File: src/rtl/uart_rx_word_if.sv
// Byte-in / word-out bundle for uart_rx_word; the data width follows BYTES_PER_WORD.
// o_byte_cnt widens to 4 bits when UART_RX_WORD_CHECKSUM_EN is defined.
interface uart_rx_word_if #(
    parameter int BYTES_PER_WORD = 2
);
    localparam int W = 8 * BYTES_PER_WORD;
`ifdef UART_RX_WORD_CHECKSUM_EN
    localparam int CW = 4;
`else
    localparam int CW = 3;
`endif

    // Input side: i_rxdatval qualifies i_rxbyte for exactly one cycle, and there is no back-pressure.
    // Output side: o_word is taken on any cycle where o_wordvalid & i_wordready are both high.
    // o_word and o_wordvalid are held until that cycle.
    logic [7:0]    i_rxbyte;
    logic          i_rxdatval;
    logic [W-1:0]  o_word;
    logic          o_wordvalid;
    logic          i_wordready;
    logic          o_overrun;
    logic          o_timeout;
    logic          o_csum_err;
    logic [CW-1:0] o_byte_cnt;
    logic [1:0]    dbg_state;

    modport slave (
        input  i_rxbyte, i_rxdatval, i_wordready,
        output o_word, o_wordvalid, o_overrun, o_timeout, o_csum_err, o_byte_cnt, dbg_state
    );

    modport master (
        output i_rxbyte, i_rxdatval, i_wordready,
        input  o_word, o_wordvalid, o_overrun, o_timeout, o_csum_err, o_byte_cnt, dbg_state
    );
endinterface

File: src/rtl/uart_rx_word.sv
// Packs BYTES_PER_WORD UART bytes into one word with an idle-timeout and a valid/ready output register.
// Optional trailing XOR check byte: define UART_RX_WORD_CHECKSUM_EN.
module uart_rx_word #(
    parameter int BYTES_PER_WORD = 2,
    parameter bit MSB_FIRST      = 1'b1,
    parameter int TIMEOUT_CLKS   = 12500
) (
    input logic           i_clk,
    input logic           i_rst,
    uart_rx_word_if.slave bus
);
    localparam int W = 8 * BYTES_PER_WORD;
`ifdef UART_RX_WORD_CHECKSUM_EN
    localparam int CW = 4;
`else
    localparam int CW = 3;
`endif
    localparam int TW = (TIMEOUT_CLKS > 1) ? $clog2(TIMEOUT_CLKS) : 1;
    localparam bit TO_EN = (TIMEOUT_CLKS != 0);
    localparam logic [TW-1:0] T_LAST   = TW'((TIMEOUT_CLKS > 0) ? TIMEOUT_CLKS - 1 : 0);
    localparam logic [CW-1:0] LAST_IDX = CW'(BYTES_PER_WORD - 1);

    localparam logic [1:0] ST_IDLE     = 2'd0;
    localparam logic [1:0] ST_ASSEMBLE = 2'd1;
    localparam logic [1:0] ST_CSUM     = 2'd2;

    logic [1:0]    state;
    logic [CW-1:0] cnt;
    logic [W-1:0]  shreg;
    logic [W-1:0]  placed;
    logic [TW-1:0] tcnt;
    logic [W-1:0]  word_q;
    logic          valid_q;
    logic          overrun_q;
    logic          timeout_q;
    logic          csum_err_q;
    logic          timer_active;
    logic          expire;
    logic          complete;
    logic [W-1:0]  word_new;
`ifdef UART_RX_WORD_CHECKSUM_EN
    logic [7:0]    csum;
`endif

    // Shift buffer with the incoming byte dropped into slot cnt.
    always_comb begin
        placed = shreg;
        for (int k = 0; k < BYTES_PER_WORD; k++) begin
            if (cnt == CW'(k)) begin
                if (MSB_FIRST) placed[W-8-8*k +: 8] = bus.i_rxbyte;
                else           placed[8*k +: 8]     = bus.i_rxbyte;
            end
        end
    end

    assign timer_active = (state != ST_IDLE);
    assign expire       = TO_EN && timer_active && !bus.i_rxdatval && (tcnt == T_LAST);

`ifdef UART_RX_WORD_CHECKSUM_EN
    assign complete = bus.i_rxdatval && (state == ST_CSUM) && (bus.i_rxbyte == csum);
    assign word_new = shreg;
`else
    assign complete = bus.i_rxdatval && (state != ST_CSUM) && (cnt == LAST_IDX);
    assign word_new = placed;
`endif

    always_ff @(posedge i_clk) begin
        if (i_rst) begin
            state      <= ST_IDLE;
            cnt        <= '0;
            shreg      <= '0;
            tcnt       <= '0;
            word_q     <= '0;
            valid_q    <= 1'b0;
            overrun_q  <= 1'b0;
            timeout_q  <= 1'b0;
            csum_err_q <= 1'b0;
`ifdef UART_RX_WORD_CHECKSUM_EN
            csum       <= '0;
`endif
        end else begin
            overrun_q  <= 1'b0;
            timeout_q  <= 1'b0;
            csum_err_q <= 1'b0;

            if (bus.i_rxdatval || !timer_active || expire) tcnt <= '0;
            else if (TO_EN)                                 tcnt <= tcnt + 1'b1;

            // A byte landing on the expiry cycle wins because expire requires no strobe.
            if (expire) begin
                state     <= ST_IDLE;
                cnt       <= '0;
                timeout_q <= 1'b1;
            end else if (bus.i_rxdatval) begin
                case (state)
                    ST_IDLE, ST_ASSEMBLE: begin
                        shreg <= placed;
`ifdef UART_RX_WORD_CHECKSUM_EN
                        csum  <= (cnt == '0) ? bus.i_rxbyte : (csum ^ bus.i_rxbyte);
`endif
                        if (cnt == LAST_IDX) begin
`ifdef UART_RX_WORD_CHECKSUM_EN
                            state <= ST_CSUM;
                            cnt   <= CW'(BYTES_PER_WORD);
`else
                            state <= ST_IDLE;
                            cnt   <= '0;
`endif
                        end else begin
                            state <= ST_ASSEMBLE;
                            cnt   <= cnt + 1'b1;
                        end
                    end
                    ST_CSUM: begin
                        state <= ST_IDLE;
                        cnt   <= '0;
`ifdef UART_RX_WORD_CHECKSUM_EN
                        if (bus.i_rxbyte != csum) csum_err_q <= 1'b1;
`endif
                    end
                    default: begin
                        state <= ST_IDLE;
                        cnt   <= '0;
                    end
                endcase
            end

            // A completion coinciding with a transfer reloads instead of overrunning.
            if (complete) begin
                if (!valid_q || bus.i_wordready) begin
                    word_q  <= word_new;
                    valid_q <= 1'b1;
                end else begin
                    overrun_q <= 1'b1;
                end
            end else if (valid_q && bus.i_wordready) begin
                valid_q <= 1'b0;
            end
        end
    end

    assign bus.o_word      = word_q;
    assign bus.o_wordvalid = valid_q;
    assign bus.o_overrun   = overrun_q;
    assign bus.o_timeout   = timeout_q;
    assign bus.o_csum_err  = csum_err_q;
    assign bus.o_byte_cnt  = cnt;
    assign bus.dbg_state   = state;
endmodule

File: src/flat_wrapper.sv
// flat-port wrapper written by rule: the top's interface ports become plain ports
module uart_rx_word_flat 
#(
    parameter int BYTES_PER_WORD = 2,
    parameter bit MSB_FIRST      = 1'b1,
    parameter int TIMEOUT_CLKS   = 12500
)
  (i_clk, i_rst, bus_i_rxbyte, bus_i_rxdatval, bus_i_wordready, bus_o_word, bus_o_wordvalid, bus_o_overrun, bus_o_timeout, bus_o_csum_err, bus_o_byte_cnt, bus_dbg_state);
  uart_rx_word_if #(.BYTES_PER_WORD(BYTES_PER_WORD)) bus_i ();
  input logic i_clk;
  input logic i_rst;
  input wire logic [$bits(bus_i.i_rxbyte)-1:0] bus_i_rxbyte;
  input wire logic [$bits(bus_i.i_rxdatval)-1:0] bus_i_rxdatval;
  input wire logic [$bits(bus_i.i_wordready)-1:0] bus_i_wordready;
  output wire logic [$bits(bus_i.o_word)-1:0] bus_o_word;
  output wire logic [$bits(bus_i.o_wordvalid)-1:0] bus_o_wordvalid;
  output wire logic [$bits(bus_i.o_overrun)-1:0] bus_o_overrun;
  output wire logic [$bits(bus_i.o_timeout)-1:0] bus_o_timeout;
  output wire logic [$bits(bus_i.o_csum_err)-1:0] bus_o_csum_err;
  output wire logic [$bits(bus_i.o_byte_cnt)-1:0] bus_o_byte_cnt;
  output wire logic [$bits(bus_i.dbg_state)-1:0] bus_dbg_state;
  assign bus_i.i_rxbyte = bus_i_rxbyte;
  assign bus_i.i_rxdatval = bus_i_rxdatval;
  assign bus_i.i_wordready = bus_i_wordready;
  assign bus_o_word = bus_i.o_word;
  assign bus_o_wordvalid = bus_i.o_wordvalid;
  assign bus_o_overrun = bus_i.o_overrun;
  assign bus_o_timeout = bus_i.o_timeout;
  assign bus_o_csum_err = bus_i.o_csum_err;
  assign bus_o_byte_cnt = bus_i.o_byte_cnt;
  assign bus_dbg_state = bus_i.dbg_state;
  uart_rx_word #(.BYTES_PER_WORD(BYTES_PER_WORD), .MSB_FIRST(MSB_FIRST), .TIMEOUT_CLKS(TIMEOUT_CLKS)) u_core (.i_clk(i_clk), .i_rst(i_rst), .bus(bus_i));
endmodule
File: config.mk
export PLATFORM = ihp-sg13g2
export DESIGN_NAME = uart_rx_word_flat
export DESIGN_NICKNAME = d
export VERILOG_FILES = /design/src/rtl/uart_rx_word_if.sv /design/src/rtl/uart_rx_word.sv /design/src/flat_wrapper.sv
export SDC_FILE = /design/constraint.sdc
export NUM_CORES = 1
export LEC_CHECK = 0
export BUFFER_PORTS_ARGS = -buffer_cell sg13g2_buf_4
export CAP_MARGIN = 10
export CORE_MARGIN = 20
export CORE_UTILIZATION = 45
export CTS_CLUSTER_SIZE = 7
export DETAILED_ROUTE_END_ITERATION = 10
export GPL_TIMING_DRIVEN = 0
export HOLD_SLACK_MARGIN = 0.02
export MAX_ROUTING_LAYER = Metal4
export PLACE_DENSITY = 0.66
export SETUP_SLACK_MARGIN = 0.05
export SLEW_MARGIN = 0
export SYNTH_ARGS = -nofsm -noshare
export SYNTH_HDL_FRONTEND = slang
export SYNTH_SLANG_ARGS = --single-unit
export TNS_END_PERCENT = 5
File: constraint.sdc
create_clock -name i_clk -period 1.35 [get_ports i_clk]
set_clock_uncertainty 0.15 [all_clocks]
set_input_delay 0.0675 -clock i_clk [delete_from_list [all_inputs] [get_ports i_clk]]
set_output_delay 0.0675 -clock i_clk [all_outputs]
set_load 0.05 [all_outputs]
==> flow_metrics.env, run 1 <==
export IMPL_antenna_found_initial=0
export IMPL_io_buffer_count=34
export IMPL_root_buffer="buf_4"
export IMPL_ant_nets=0
export IMPL_synth_most_common_cell="nand2_1"
export IMPL_power_net_switching_uw=422
export IMPL_grt_max_degree=9
export IMPL_cp_depth=6
export IMPL_slowest_delay_ns=0.23
export IMPL_fp_dieW_um=131
export IMPL_r2r_cells=6
export IMPL_power_leakage_nw=200
export IMPL_startpoint_type="flip-flop"
export IMPL_grt_ovfl_total=0
export IMPL_yosysTopAreaCellShare_pct=59.6
export IMPL_cts_path_max_buffers=2
export IMPL_synth_cells=216
export IMPL_synth_area_per_cell_um2=17.1
export IMPL_slew_headroom_pct=87.2
export IMPL_grt_pass1_wl_um=10800
export IMPL_drv_slew=0
export IMPL_fin_area_um2=5080
export IMPL_outcome="finished clean"
export IMPL_comb_power_share_pct=8.5
export IMPL_fp_dieArea_um2=17100
export IMPL_htreeDepth=3
export IMPL_path_buf_inv=2
export IMPL_crit_top_cell="buf_2"
export IMPL_maxCapViolations=0
export IMPL_ios=37
export IMPL_synth_area_leaders="dfrbpq_1, nand2_1, a21oi_1, nor2_1, xnor2_1"
export IMPL_worst_pin_slew_ns=0.320
export IMPL_path_cells="and2_2 > nand4_1 > o21ai_1 > buf_2 > buf_2 > nor2_1"
export IMPL_placed_cell_area_um2=4550
export IMPL_worstSetupStartpoint="u_core.tcnt[0]$_SDFF_PP0_"
export IMPL_cts_buffers=9
export IMPL_crit_end="u_core.tcnt[6]$_SDFF_PP0_"
export IMPL_tapCellCount=0
export IMPL_synth_ff_type="dfrbpq_1"
export IMPL_worst_path_max_fanout=8
export IMPL_r2r_setup_slack_ns=0.12
export IMPL_grt_pass1_vias=1772
export IMPL_via_count=1708
export IMPL_drt_iter0_markers=69
export IMPL_wirelength_um=6770
export IMPL_die_height_um=131
export IMPL_clock_latency_ns=0.22
export IMPL_worstPathArrival_ns=1.19
export IMPL_p_int_mw=2.19
export IMPL_finish_utilization_pct=64.7
export IMPL_rsz0062_at_grt="true"
export IMPL_synth_cell_types=24
export IMPL_cts_tree="built"
export IMPL_crit_type="flip-flop to flip-flop"
export IMPL_routedWlPerCell_um=19.8
export IMPL_period_needed_ns=1.23
export IMPL_synth_seq_area_share_pct=59.6
export IMPL_post_route_drc_count=0
export IMPL_timing_rr_end="u_core.tcnt[6]$_SDFF_PP0_"
export IMPL_final_hold_violation_count=0
export IMPL_initial_core_util_pct=47.1
export IMPL_fin_nets=352
export IMPL_synth_common_cells="nand2_1, dfrbpq_1, a21oi_1"
export IMPL_power_frac_clock_pct=20.4
export IMPL_drtPass1Iterations=4
export IMPL_route_metal4_wl_um=146
export IMPL_drive_above_1_share_pct=17.6
export IMPL_wl_metal2_um=4070
export IMPL_place_gp_congestion=0.627
export IMPL_clock_sinks=45
export IMPL_rows=23
export IMPL_drv_fanout=0
export IMPL_globalRouteTotalUtil_pct=7.96
export IMPL_cpLargestDelayFamily="simple AND/OR/NAND/NOR gates"
export IMPL_area_growth_pct=37.3
export IMPL_worst_ep_required_time_ns=1.31
export IMPL_ys_warn_count=1
export IMPL_slowest_stage="dfrbpq_1"
export IMPL_syn_area_um2=3700
export IMPL_p_per_area_nw_per_um2=515
export IMPL_wl_metal3_um=2540
export IMPL_synth_largest_area_cell="dfrbpq_1"
export IMPL_setup_violations_final=0
export IMPL_ir_drop_mv=6.62
export IMPL_r2r_start="u_core.tcnt[0]$_SDFF_PP0_"
export IMPL_end_kind="flip-flop"
export IMPL_swShare_pct=16.1
export IMPL_synth_ff_latch_count=45
export IMPL_dp_hpwl_um=4850
export IMPL_antenna_cells=0
export IMPL_cts_clk_slew_worst_paths_ns=0.04
export IMPL_fin_crit_sh_pct=91.1
export IMPL_hp_class="primary input to flip-flop"
export IMPL_avgViaCountPerCell=5.01
export IMPL_p_seq_share_pct=71.1
export IMPL_max_freq_mhz=813
export IMPL_fp_coreArea_um2=7850
[cells by family after synthesis]
| kind of cell | synth area share [%] |
|---|---|
| flops | 59.6 |
| compound gates | 6.62 |
| simple gates | 24.0 |
| xor+xnor | 5.89 |
| buf+inv | 3.48 |
| other cells | 0.393 |
[area by class of cell]
class	count	area (um^2)
Fill cell	414	2770
Sequential cell	45	2210
Multi-Input combinational cell	151	1360
Timing Repair Buffer	68	887
Tie cell	47	341
Clock buffer	9	131
Buffer	13	109
Inverter	5	27.2
Clock inverter	3	16.3
[power groups by stage]
stage	logic, mW	registers, mW	clock network [mW]
6_report	0.222	1.86	0.534
5_1_grt	0.242	1.86	0.606
4_1_cts	0.213	1.86	0.556
3_3_place_gp	0.177	1.88	0
2_1_floorplan	0.0819	1.91	0
3_5_place_dp	0.182	1.88	0
[cell usage in the layout, fill, tap and decap left out, types with 2 or more instances in the layout]
| master | instances |
|---|---|
| a21oi_1 | 26 |
| xnor2_1 | 11 |
| nor4_1 | 3 |
| buf_4 | 46 |
| dfrbpq_1 | 42 |
| tiehi | 45 |
| nor2_1 | 21 |
| nand2b_1 | 2 |
| dfrbpq_2 | 3 |
| nand2_1 | 54 |
| tielo | 2 |
| or2_1 | 2 |
| inv_1 | 8 |
| xor2_1 | 4 |
| dlygate4sd3_1 | 14 |
| buf_2 | 7 |
| nand3_1 | 2 |
| nand4_1 | 6 |
| buf_1 | 23 |
| and2_2 | 2 |
| nor3_1 | 10 |
[tightest hold or removal path: cells and delay by family]
kind                   cells  cell delay (ns)
AND/OR/NAND/NOR            2             0.15
buffers and inverters      2             0.11
AO/OA/AOI/OAI              1             0.05
[registers in the layout, indices dropped and copies added (netlist names)]
| name | cells |
|---|---|
| u_core.bus.dbg_state | 1 |
| u_core.bus.o_byte_cnt | 3 |
| u_core.bus.o_overrun | 1 |
| u_core.bus.o_timeout | 1 |
| u_core.bus.o_word | 16 |
| u_core.bus.o_wordvalid | 1 |
| u_core.shreg | 8 |
| u_core.tcnt | 14 |
[worst min path at each step]
stage	depth (start not counted)	startpoint	end
after floorplan	2	bus_i_rxbyte[2]	u_core.shreg[10]$_SDFFE_PP0P_
after global placement	3	bus_i_rxbyte[3]	u_core.bus.o_word[3]$_SDFFE_PP0P_
after detailed placement	3	bus_i_rxbyte[0]	u_core.bus.o_word[0]$_SDFFE_PP0P_
after CTS	5	bus_i_rxdatval	u_core.shreg[12]$_SDFFE_PP0P_
after global routing	5	bus_i_rxdatval	u_core.shreg[9]$_SDFFE_PP0P_
final	5	bus_i_rxdatval	u_core.shreg[12]$_SDFFE_PP0P_
[stage by stage]
stage                     setup TNS (ns)  std cells  total power, mW  worst slack (ns)  hold slack (ns)
after CTS                              0        328             2.63            0.0478           0.0282
after detailed placement          -0.593        300             2.07           -0.0730           0.0950
after floorplan                        0        261             1.99             0.112           0.0217
after global routing                   0        341             2.71            0.0181           0.0277
after global placement                 0        295             2.06             0.113           0.0922
final                                  0        341             2.62             0.120           0.0392
[repair_timing]
item | 4_1_cts | 5_1_grt
resized for setup | 6 | 6
pin swaps | 3 | 4
endpoints found under the setup margin | 16 | 17
setup buffers | 2 | 13
hold buffers | 14 | 0
endpoints found under the hold margin | 30 | 0
[per-layer routing]
metal / track usage, % / up-vias / part of all wire [%]
Metal1: - / 943 / -
Metal2: 16.3 / 739 / 60
Metal3: 7.65 / 26 / 38
Metal4: 0 / 0 / 2.2
Metal5: - / - / 0
Power figures use the tool's default switching activity.
==> inputs of run 2 (changes only) <==
--- a/config.mk
+++ b/config.mk
@@ -5,6 +5,7 @@
 export SDC_FILE = /design/constraint.sdc
 export NUM_CORES = 1
 export LEC_CHECK = 0
+export ABC_AREA = 1
 export BUFFER_PORTS_ARGS = -buffer_cell sg13g2_buf_4
 export CAP_MARGIN = 10
 export CORE_MARGIN = 20
@@ -14,10 +15,10 @@
 export GPL_TIMING_DRIVEN = 0
 export HOLD_SLACK_MARGIN = 0.02
 export MAX_ROUTING_LAYER = Metal4
-export PLACE_DENSITY = 0.66
+export PLACE_DENSITY = 0.65
 export SETUP_SLACK_MARGIN = 0.05
 export SLEW_MARGIN = 0
 export SYNTH_ARGS = -nofsm -noshare
 export SYNTH_HDL_FRONTEND = slang
 export SYNTH_SLANG_ARGS = --single-unit
-export TNS_END_PERCENT = 5
+export TNS_END_PERCENT = 100
==> run 2 against run 1 <==
Effect of this change: sequential share of layout area decreased by 0.12 points; critical path depth is 3 higher; hold slack better by 0.10 ns; non-clock buffer count grew 7; routed wire length up 21%; utilization is 0.17 points lower; total power up 21%; global-route usage is 0.29 points higher; combinational power increased by 48%; critical endpoint is now u_core.tcnt[13]$_SDFF_PP0_.
==> flow_metrics.env, run 2 <==
export IMPL_crit_type="flip-flop to flip-flop"
export IMPL_avgViaCountPerCell=5.02
export IMPL_setup_violations_final=0
export IMPL_yosysTopAreaCellShare_pct=58.9
export IMPL_cts_clk_slew_worst_paths_ns=0.05
export IMPL_slowest_stage="dfrbpq_2"
export IMPL_regArea_um2=2610
export IMPL_multi_input_area_um2=1570
export IMPL_place_gp_congestion=0.598
export IMPL_die_height_um=139
export IMPL_grt_pass1_vias=2232
export IMPL_synth_ff_type="dfrbpq_1"
export IMPL_drt_iter0_markers=55
export IMPL_antenna_found_initial=0
export IMPL_io_buffer_count=34
export IMPL_fillers=516
export IMPL_globalRouteTotalUtil_pct=8.25
export IMPL_synth_largest_area_cell="dfrbpq_1"
export IMPL_fp_dieW_um=139
export IMPL_root_buffer="buf_4"
export IMPL_max_freq_mhz=765
export IMPL_slew_headroom_pct=92.5
export IMPL_cts_path_max_buffers=2
export IMPL_synth_seq_area_share_pct=58.9
export IMPL_clock_latency_ns=0.23
export IMPL_initial_core_util_pct=47.4
export IMPL_synth_cells=279
export IMPL_power_leakage_nw=232
export IMPL_grt_pass1_wl_um=13000
export IMPL_synth_cell_types=22
export IMPL_mostFrequentLayoutCells="tiehi, dfrbpq_1, buf_4"
export IMPL_startpoint_type="flip-flop"
export IMPL_worstPathArrival_ns=1.28
export IMPL_end_kind="flip-flop"
export IMPL_layout_commonest_cell="tiehi"
export IMPL_fp_coreArea_um2=9300
export IMPL_drv_slew=0
export IMPL_drtPass1Iterations=4
export IMPL_placed_cell_area_um2=5390
export IMPL_tapCellCount=0
export IMPL_tns_ns=0
export IMPL_clock_sinks=53
export IMPL_path_buf_inv=2
export IMPL_cpLargestDelayFamily="simple AND/OR/NAND/NOR gates"
export IMPL_p_per_area_nw_per_um2=527
export IMPL_synth_ff_latch_count=53
export IMPL_fp_dieArea_um2=19300
export IMPL_ys_warn_count=1
export IMPL_period_needed_ns=1.31
export IMPL_synth_area_per_cell_um2=15.8
export IMPL_synth_most_common_cell="dfrbpq_1"
export IMPL_path_cells="nand3_1 > nor3_2 > nand4_1 > buf_2 > nor3_2 > buf_1 > nand4_1 > nand2_1 > nor2b_2"
export IMPL_outcome="finished clean"
export IMPL_syn_area_um2=4410
export IMPL_worst_ep_required_time_ns=1.32
export IMPL_hp_class="flip-flop to flip-flop"
export IMPL_fin_crit_sh_pct=96.8
export IMPL_slowest_delay_ns=0.20
export IMPL_cts_tree="built"
export IMPL_drv_fanout=0
export IMPL_antenna_cells=0
export IMPL_drive_above_1_share_pct=19.2
export IMPL_fin_nets=429
export IMPL_maxCapViolations=0
export IMPL_worst_pin_slew_ns=0.189
export IMPL_wirelength_um=8160
export IMPL_cts_buffers=9
export IMPL_fin_area_um2=6000
export IMPL_rsz0062_at_grt="true"
export IMPL_grt_max_degree=9
export IMPL_rows=25
export IMPL_dp_hpwl_um=6220
export IMPL_post_route_drc_count=0
export IMPL_ir_drop_mv=4.54
export IMPL_area_growth_pct=36.2
export IMPL_htreeDepth=3
export IMPL_worst_path_max_fanout=3
export IMPL_routedWlPerCell_um=19.3
export IMPL_synth_area_leaders="dfrbpq_1, nor2_1, a21oi_1, o21ai_1, inv_1"
export IMPL_via_count=2119
export IMPL_ios=37
export IMPL_ant_nets=0
export IMPL_grt_ovfl_total=0
export IMPL_synth_common_cells="dfrbpq_1, nor2_1, inv_1"
export IMPL_final_hold_violation_count=0
-- run 2: report_power, final --
part           switching (mW)  internal, mW  total [mW]
clock network           0.333         0.286       0.619
logic                   0.202         0.127       0.329
registers              0.0213          2.19        2.21
total                   0.556          2.60        3.16
-- run 2: final timing paths --
path / start / end / slack, ns / cells past startpoint
worst min-delay path: u_core.bus.o_word[7]$_SDFFE_PP0P_ / u_core.bus.o_word[7]$_SDFFE_PP0P_ / 0.14 / 2
worst max-delay path: u_core.tcnt[2]$_SDFF_PP0_ / u_core.tcnt[13]$_SDFF_PP0_ / 0.04 / 9
worst max register to register: u_core.tcnt[2]$_SDFF_PP0_ / u_core.tcnt[13]$_SDFF_PP0_ / 0.04 / 9
worst min register to register: u_core.bus.o_word[7]$_SDFFE_PP0P_ / u_core.bus.o_word[7]$_SDFFE_PP0P_ / 0.14 / 2
-- run 2: final cells by class --
type | count | area share [%]
Sequential cell | 53 | 43.4
Clock buffer | 13 | 2.66
Clock inverter | 3 | 0.272
Timing Repair Buffer | 74 | 15.8
Multi-Input combinational cell | 175 | 26.2
Tie cell | 55 | 6.65
Buffer | 14 | 1.78
Inverter | 35 | 3.20
-- run 2: kinds of logic (layout without fill, tap and decap cells) --
kind of cell              count (synthesis)  after routing  share of synthesized area, %
DFF                                      53             53                          58.9
other                                     2             55                         0.329
xor gates and xnor gates                  1              1                         0.329
and+or+nand+nor                         107            107                          20.0
AOI/OAI and AO/OA                        67             67                          13.8
buffers and inverters                    49            139                          6.67
-- run 2: stage by stage --
step                hold WS (ns)  std cells  setup slack, ns  util, %  power [mW]
finish                     0.139        422           0.0434     64.6        3.16
global placement           0.129        366           -0.102     56.9        2.51
global route               0.154        422          -0.0329     64.6        3.27
detailed placement         0.131        379           -0.276     58.0        2.53
floorplan                 0.0540        332           0.0607        -        2.42
CTS                        0.145        416          -0.0178     63.4        3.18
-- run 2: per-layer routing --
metal	GRT usage (%)	routed length (um)	part of all wire, %	vias up
Metal5	-	0	0	-
Metal4	0	191	2.3	0
Metal3	9.61	3660	45	32
Metal2	14.7	4310	53	910
Metal1	-	-	-	1177
-- run 2: tightest hold or removal path: stages (launching register included) --
cell and delay [ns]:
dfrbpq_1 0.18, inv_1 0.03, a21oi_1 0.05
-- run 2: repair_timing --
item                       in CTS  in global routing
hold endpoints to repair       29                  0
hold buffers                   12                  0
setup buffers                   9                  8
gates resized for setup        19                 16
pin swaps                       7                  7
setup endpoints to repair      33                 42
==> inputs of run 3 (changes only) <==
--- a/config.mk
+++ b/config.mk
@@ -15,7 +15,7 @@
 export GPL_TIMING_DRIVEN = 0
 export HOLD_SLACK_MARGIN = 0.02
 export MAX_ROUTING_LAYER = Metal4
-export PLACE_DENSITY = 0.65
+export PLACE_DENSITY = 0.67
 export SETUP_SLACK_MARGIN = 0.05
 export SLEW_MARGIN = 0
 export SYNTH_ARGS = -nofsm -noshare
==> constraint.sdc (replaced) <==
create_clock -name i_clk -period 1.1 [get_ports i_clk]
set_clock_uncertainty 0.15 [all_clocks]
set_input_delay 0.055 -clock i_clk [delete_from_list [all_inputs] [get_ports i_clk]]
set_output_delay 0.055 -clock i_clk [all_outputs]
set_load 0.05 [all_outputs]
==> run 3 against run 2 <==
Effect of this change: utilization up 8.4 points; global-route usage up 1.4 points; highest routed layer unchanged; setup slack worse by 0.34 ns; the flow now finishes with violations (hold timing, setup timing); critical endpoint unchanged.
==> flow_metrics.env, run 3 (synthesis results as in run 2) <==
export IMPL_outcome="finished, violations left"
export IMPL_violations="hold timing, setup timing"
export IMPL_via_count=2402
export IMPL_cts_clk_slew_worst_paths_ns=0.06
export IMPL_drv_slew=0
export IMPL_wl_metal2_um=5430
export IMPL_startpoint_type="flip-flop"
export IMPL_area_growth_pct=54.0
export IMPL_ant_nets=0
export IMPL_grt_pass1_wl_um=15100
export IMPL_clock_sinks=53
export IMPL_slowest_delay_ns=0.20
export IMPL_slowest_stage="dfrbpq_2"
export IMPL_fp_coreArea_um2=9300
export IMPL_fp_dieW_um=139
export IMPL_rsz0062_at_grt="true"
export IMPL_grt_pass1_vias=2436
export IMPL_avgViaCountPerCell=5.31
export IMPL_fin_nets=459
export IMPL_root_buffer="buf_4"
export IMPL_mostFrequentLayoutCells="tiehi, buf_4, dfrbpq_1"
export IMPL_antenna_found_initial=0
export IMPL_period_needed_ns=1.39
export IMPL_dp_hpwl_um=6440
export IMPL_die_height_um=139
export IMPL_slew_headroom_pct=89.9
export IMPL_hold_buffers=10
export IMPL_drtPass1Iterations=4
export IMPL_r2r_start="u_core.tcnt[1]$_SDFF_PP0_"
export IMPL_max_freq_mhz=717
export IMPL_fp_dieArea_um2=19300
export IMPL_finalWorstSetupSlack_ns=-0.295
export IMPL_drt_iter0_markers=153
export IMPL_placed_cell_area_um2=5570
export IMPL_layout_commonest_cell="tiehi"
export IMPL_cts_buffers=9
export IMPL_globalRouteTotalUtil_pct=9.65
export IMPL_route_metal4_wl_um=486
export IMPL_end_kind="flip-flop"
export IMPL_hp_class="primary input to flip-flop"
export IMPL_p_total_mw=4.08
export IMPL_maxCapViolations=0
export IMPL_wl_metal3_um=3900
export IMPL_tapCellCount=0
export IMPL_crit_type="flip-flop to flip-flop"
export IMPL_place_gp_congestion=0.589
export IMPL_htreeDepth=3
export IMPL_pre_cts_ws_ns=-0.468
export IMPL_initial_core_util_pct=47.4
export IMPL_path_cells="nand3_1 > nor3_2 > nand4_1 > nor3_2 > buf_2 > nand4_1 > nand2_1 > nor2b_2"
export IMPL_worst_path_max_fanout=3
export IMPL_cts_path_max_buffers=2
export IMPL_ios=37
export IMPL_power_leakage_nw=212
export IMPL_hold_slack_ns=-0.0699
export IMPL_worst_pin_slew_ns=0.254
export IMPL_rows=25
export IMPL_p_per_area_nw_per_um2=601
export IMPL_setup_violations_final=43
export IMPL_clock_latency_ns=0.24
export IMPL_grt_ovfl_total=0
export IMPL_fin_crit_sh_pct=127
export IMPL_ir_drop_mv=4.33
export IMPL_r2r_setup_slack_ns=-0.29
export IMPL_timing_rr_end="u_core.tcnt[13]$_SDFF_PP0_"
export IMPL_grt_max_degree=9
export IMPL_r2r_cells=8
export IMPL_routedWlPerCell_um=21.7
export IMPL_crit_end="u_core.tcnt[13]$_SDFF_PP0_"
export IMPL_worst_ep_required_time_ns=1.08
export IMPL_worstPathArrival_ns=1.38
export IMPL_drv_fanout=0
export IMPL_fin_area_um2=6790
export IMPL_final_hold_violation_count=4
export IMPL_antenna_cells=0
export IMPL_cts_tree="built"
export IMPL_drive_above_1_share_pct=32.3
export IMPL_wirelength_um=9820
export IMPL_post_route_drc_count=0
export IMPL_io_buffer_count=34
export IMPL_worstSetupStartpoint="u_core.tcnt[1]$_SDFF_PP0_"
-- run 3: critical path: cells and delay by family (launching register included) --
kind | cells | cell delay, ns
AND/OR/NAND/NOR | 7 | 0.81
flip-flops | 1 | 0.20
buffers and inverters | 1 | 0.12
-- run 3: what timing repair did --
| action | in CTS | in global routing |
|---|---|---|
| endpoints found under the hold margin | 34 | 4 |
| gates resized for setup | 55 | 36 |
| setup endpoints to repair | 51 | 53 |
| pin swaps | 18 | 17 |
| setup buffers | 40 | 8 |
-- run 3: worst min-delay path by stage --
| stage | from | end | slack, ns | cells past startpoint |
|---|---|---|---|---|
| 3_3_place_gp | u_core.tcnt[0]$_SDFF_PP0_ | u_core.tcnt[0]$_SDFF_PP0_ | 0.11 | 1 |
| 6_report | bus_i_wordready | u_core.bus.o_overrun$_SDFF_PP0_ | -0.07 | 3 |
| 5_1_grt | bus_i_wordready | u_core.bus.o_overrun$_SDFF_PP0_ | -0.08 | 3 |
| 2_1_floorplan | bus_i_rxbyte[0] | u_core.shreg[0]$_SDFFE_PP0P_ | 0.04 | 2 |
| 3_5_place_dp | u_core.tcnt[0]$_SDFF_PP0_ | u_core.tcnt[0]$_SDFF_PP0_ | 0.11 | 1 |
| 4_1_cts | bus_i_wordready | u_core.bus.o_overrun$_SDFF_PP0_ | -0.10 | 3 |
-- run 3: stage by stage --
step | std cells | util, % | setup TNS (ns) | hold slack, ns
global placement | 366 | 58.9 | -5.06 | 0.109
floorplan | 332 | - | -1.17 | 0.0415
detailed placement | 379 | 59.9 | -13.63 | 0.110
CTS | 444 | 70.2 | -5.82 | -0.100
finish | 452 | 73.0 | -3.90 | -0.0699
global route | 452 | 73.0 | -7.42 | -0.0771
-- run 3: area by class of cell --
class                           count  area (um^2)
Buffer                             14          181
Clock buffer                       13          160
Clock inverter                      3         16.3
Fill cell                         400         2510
Inverter                           35          207
Multi-Input combinational cell    175         1770
Sequential cell                    53         2610
Tie cell                           55          399
Timing Repair Buffer              104         1450
-- run 3: per-layer routing --
layer	up-vias	global-route usage, %	part of all wire [%]
Metal3	84	9.83	40
Metal4	0	0.0722	4.9
Metal2	1082	19.0	55
Metal1	1236	-	-
Metal5	-	-	0
-- run 3: report_power, final --
| group | internal, mW | total, mW | switching, mW |
|---|---|---|---|
| clock network | 0.352 | 0.808 | 0.456 |
| logic | 0.254 | 0.557 | 0.303 |
| registers | 2.69 | 2.72 | 0.0289 |
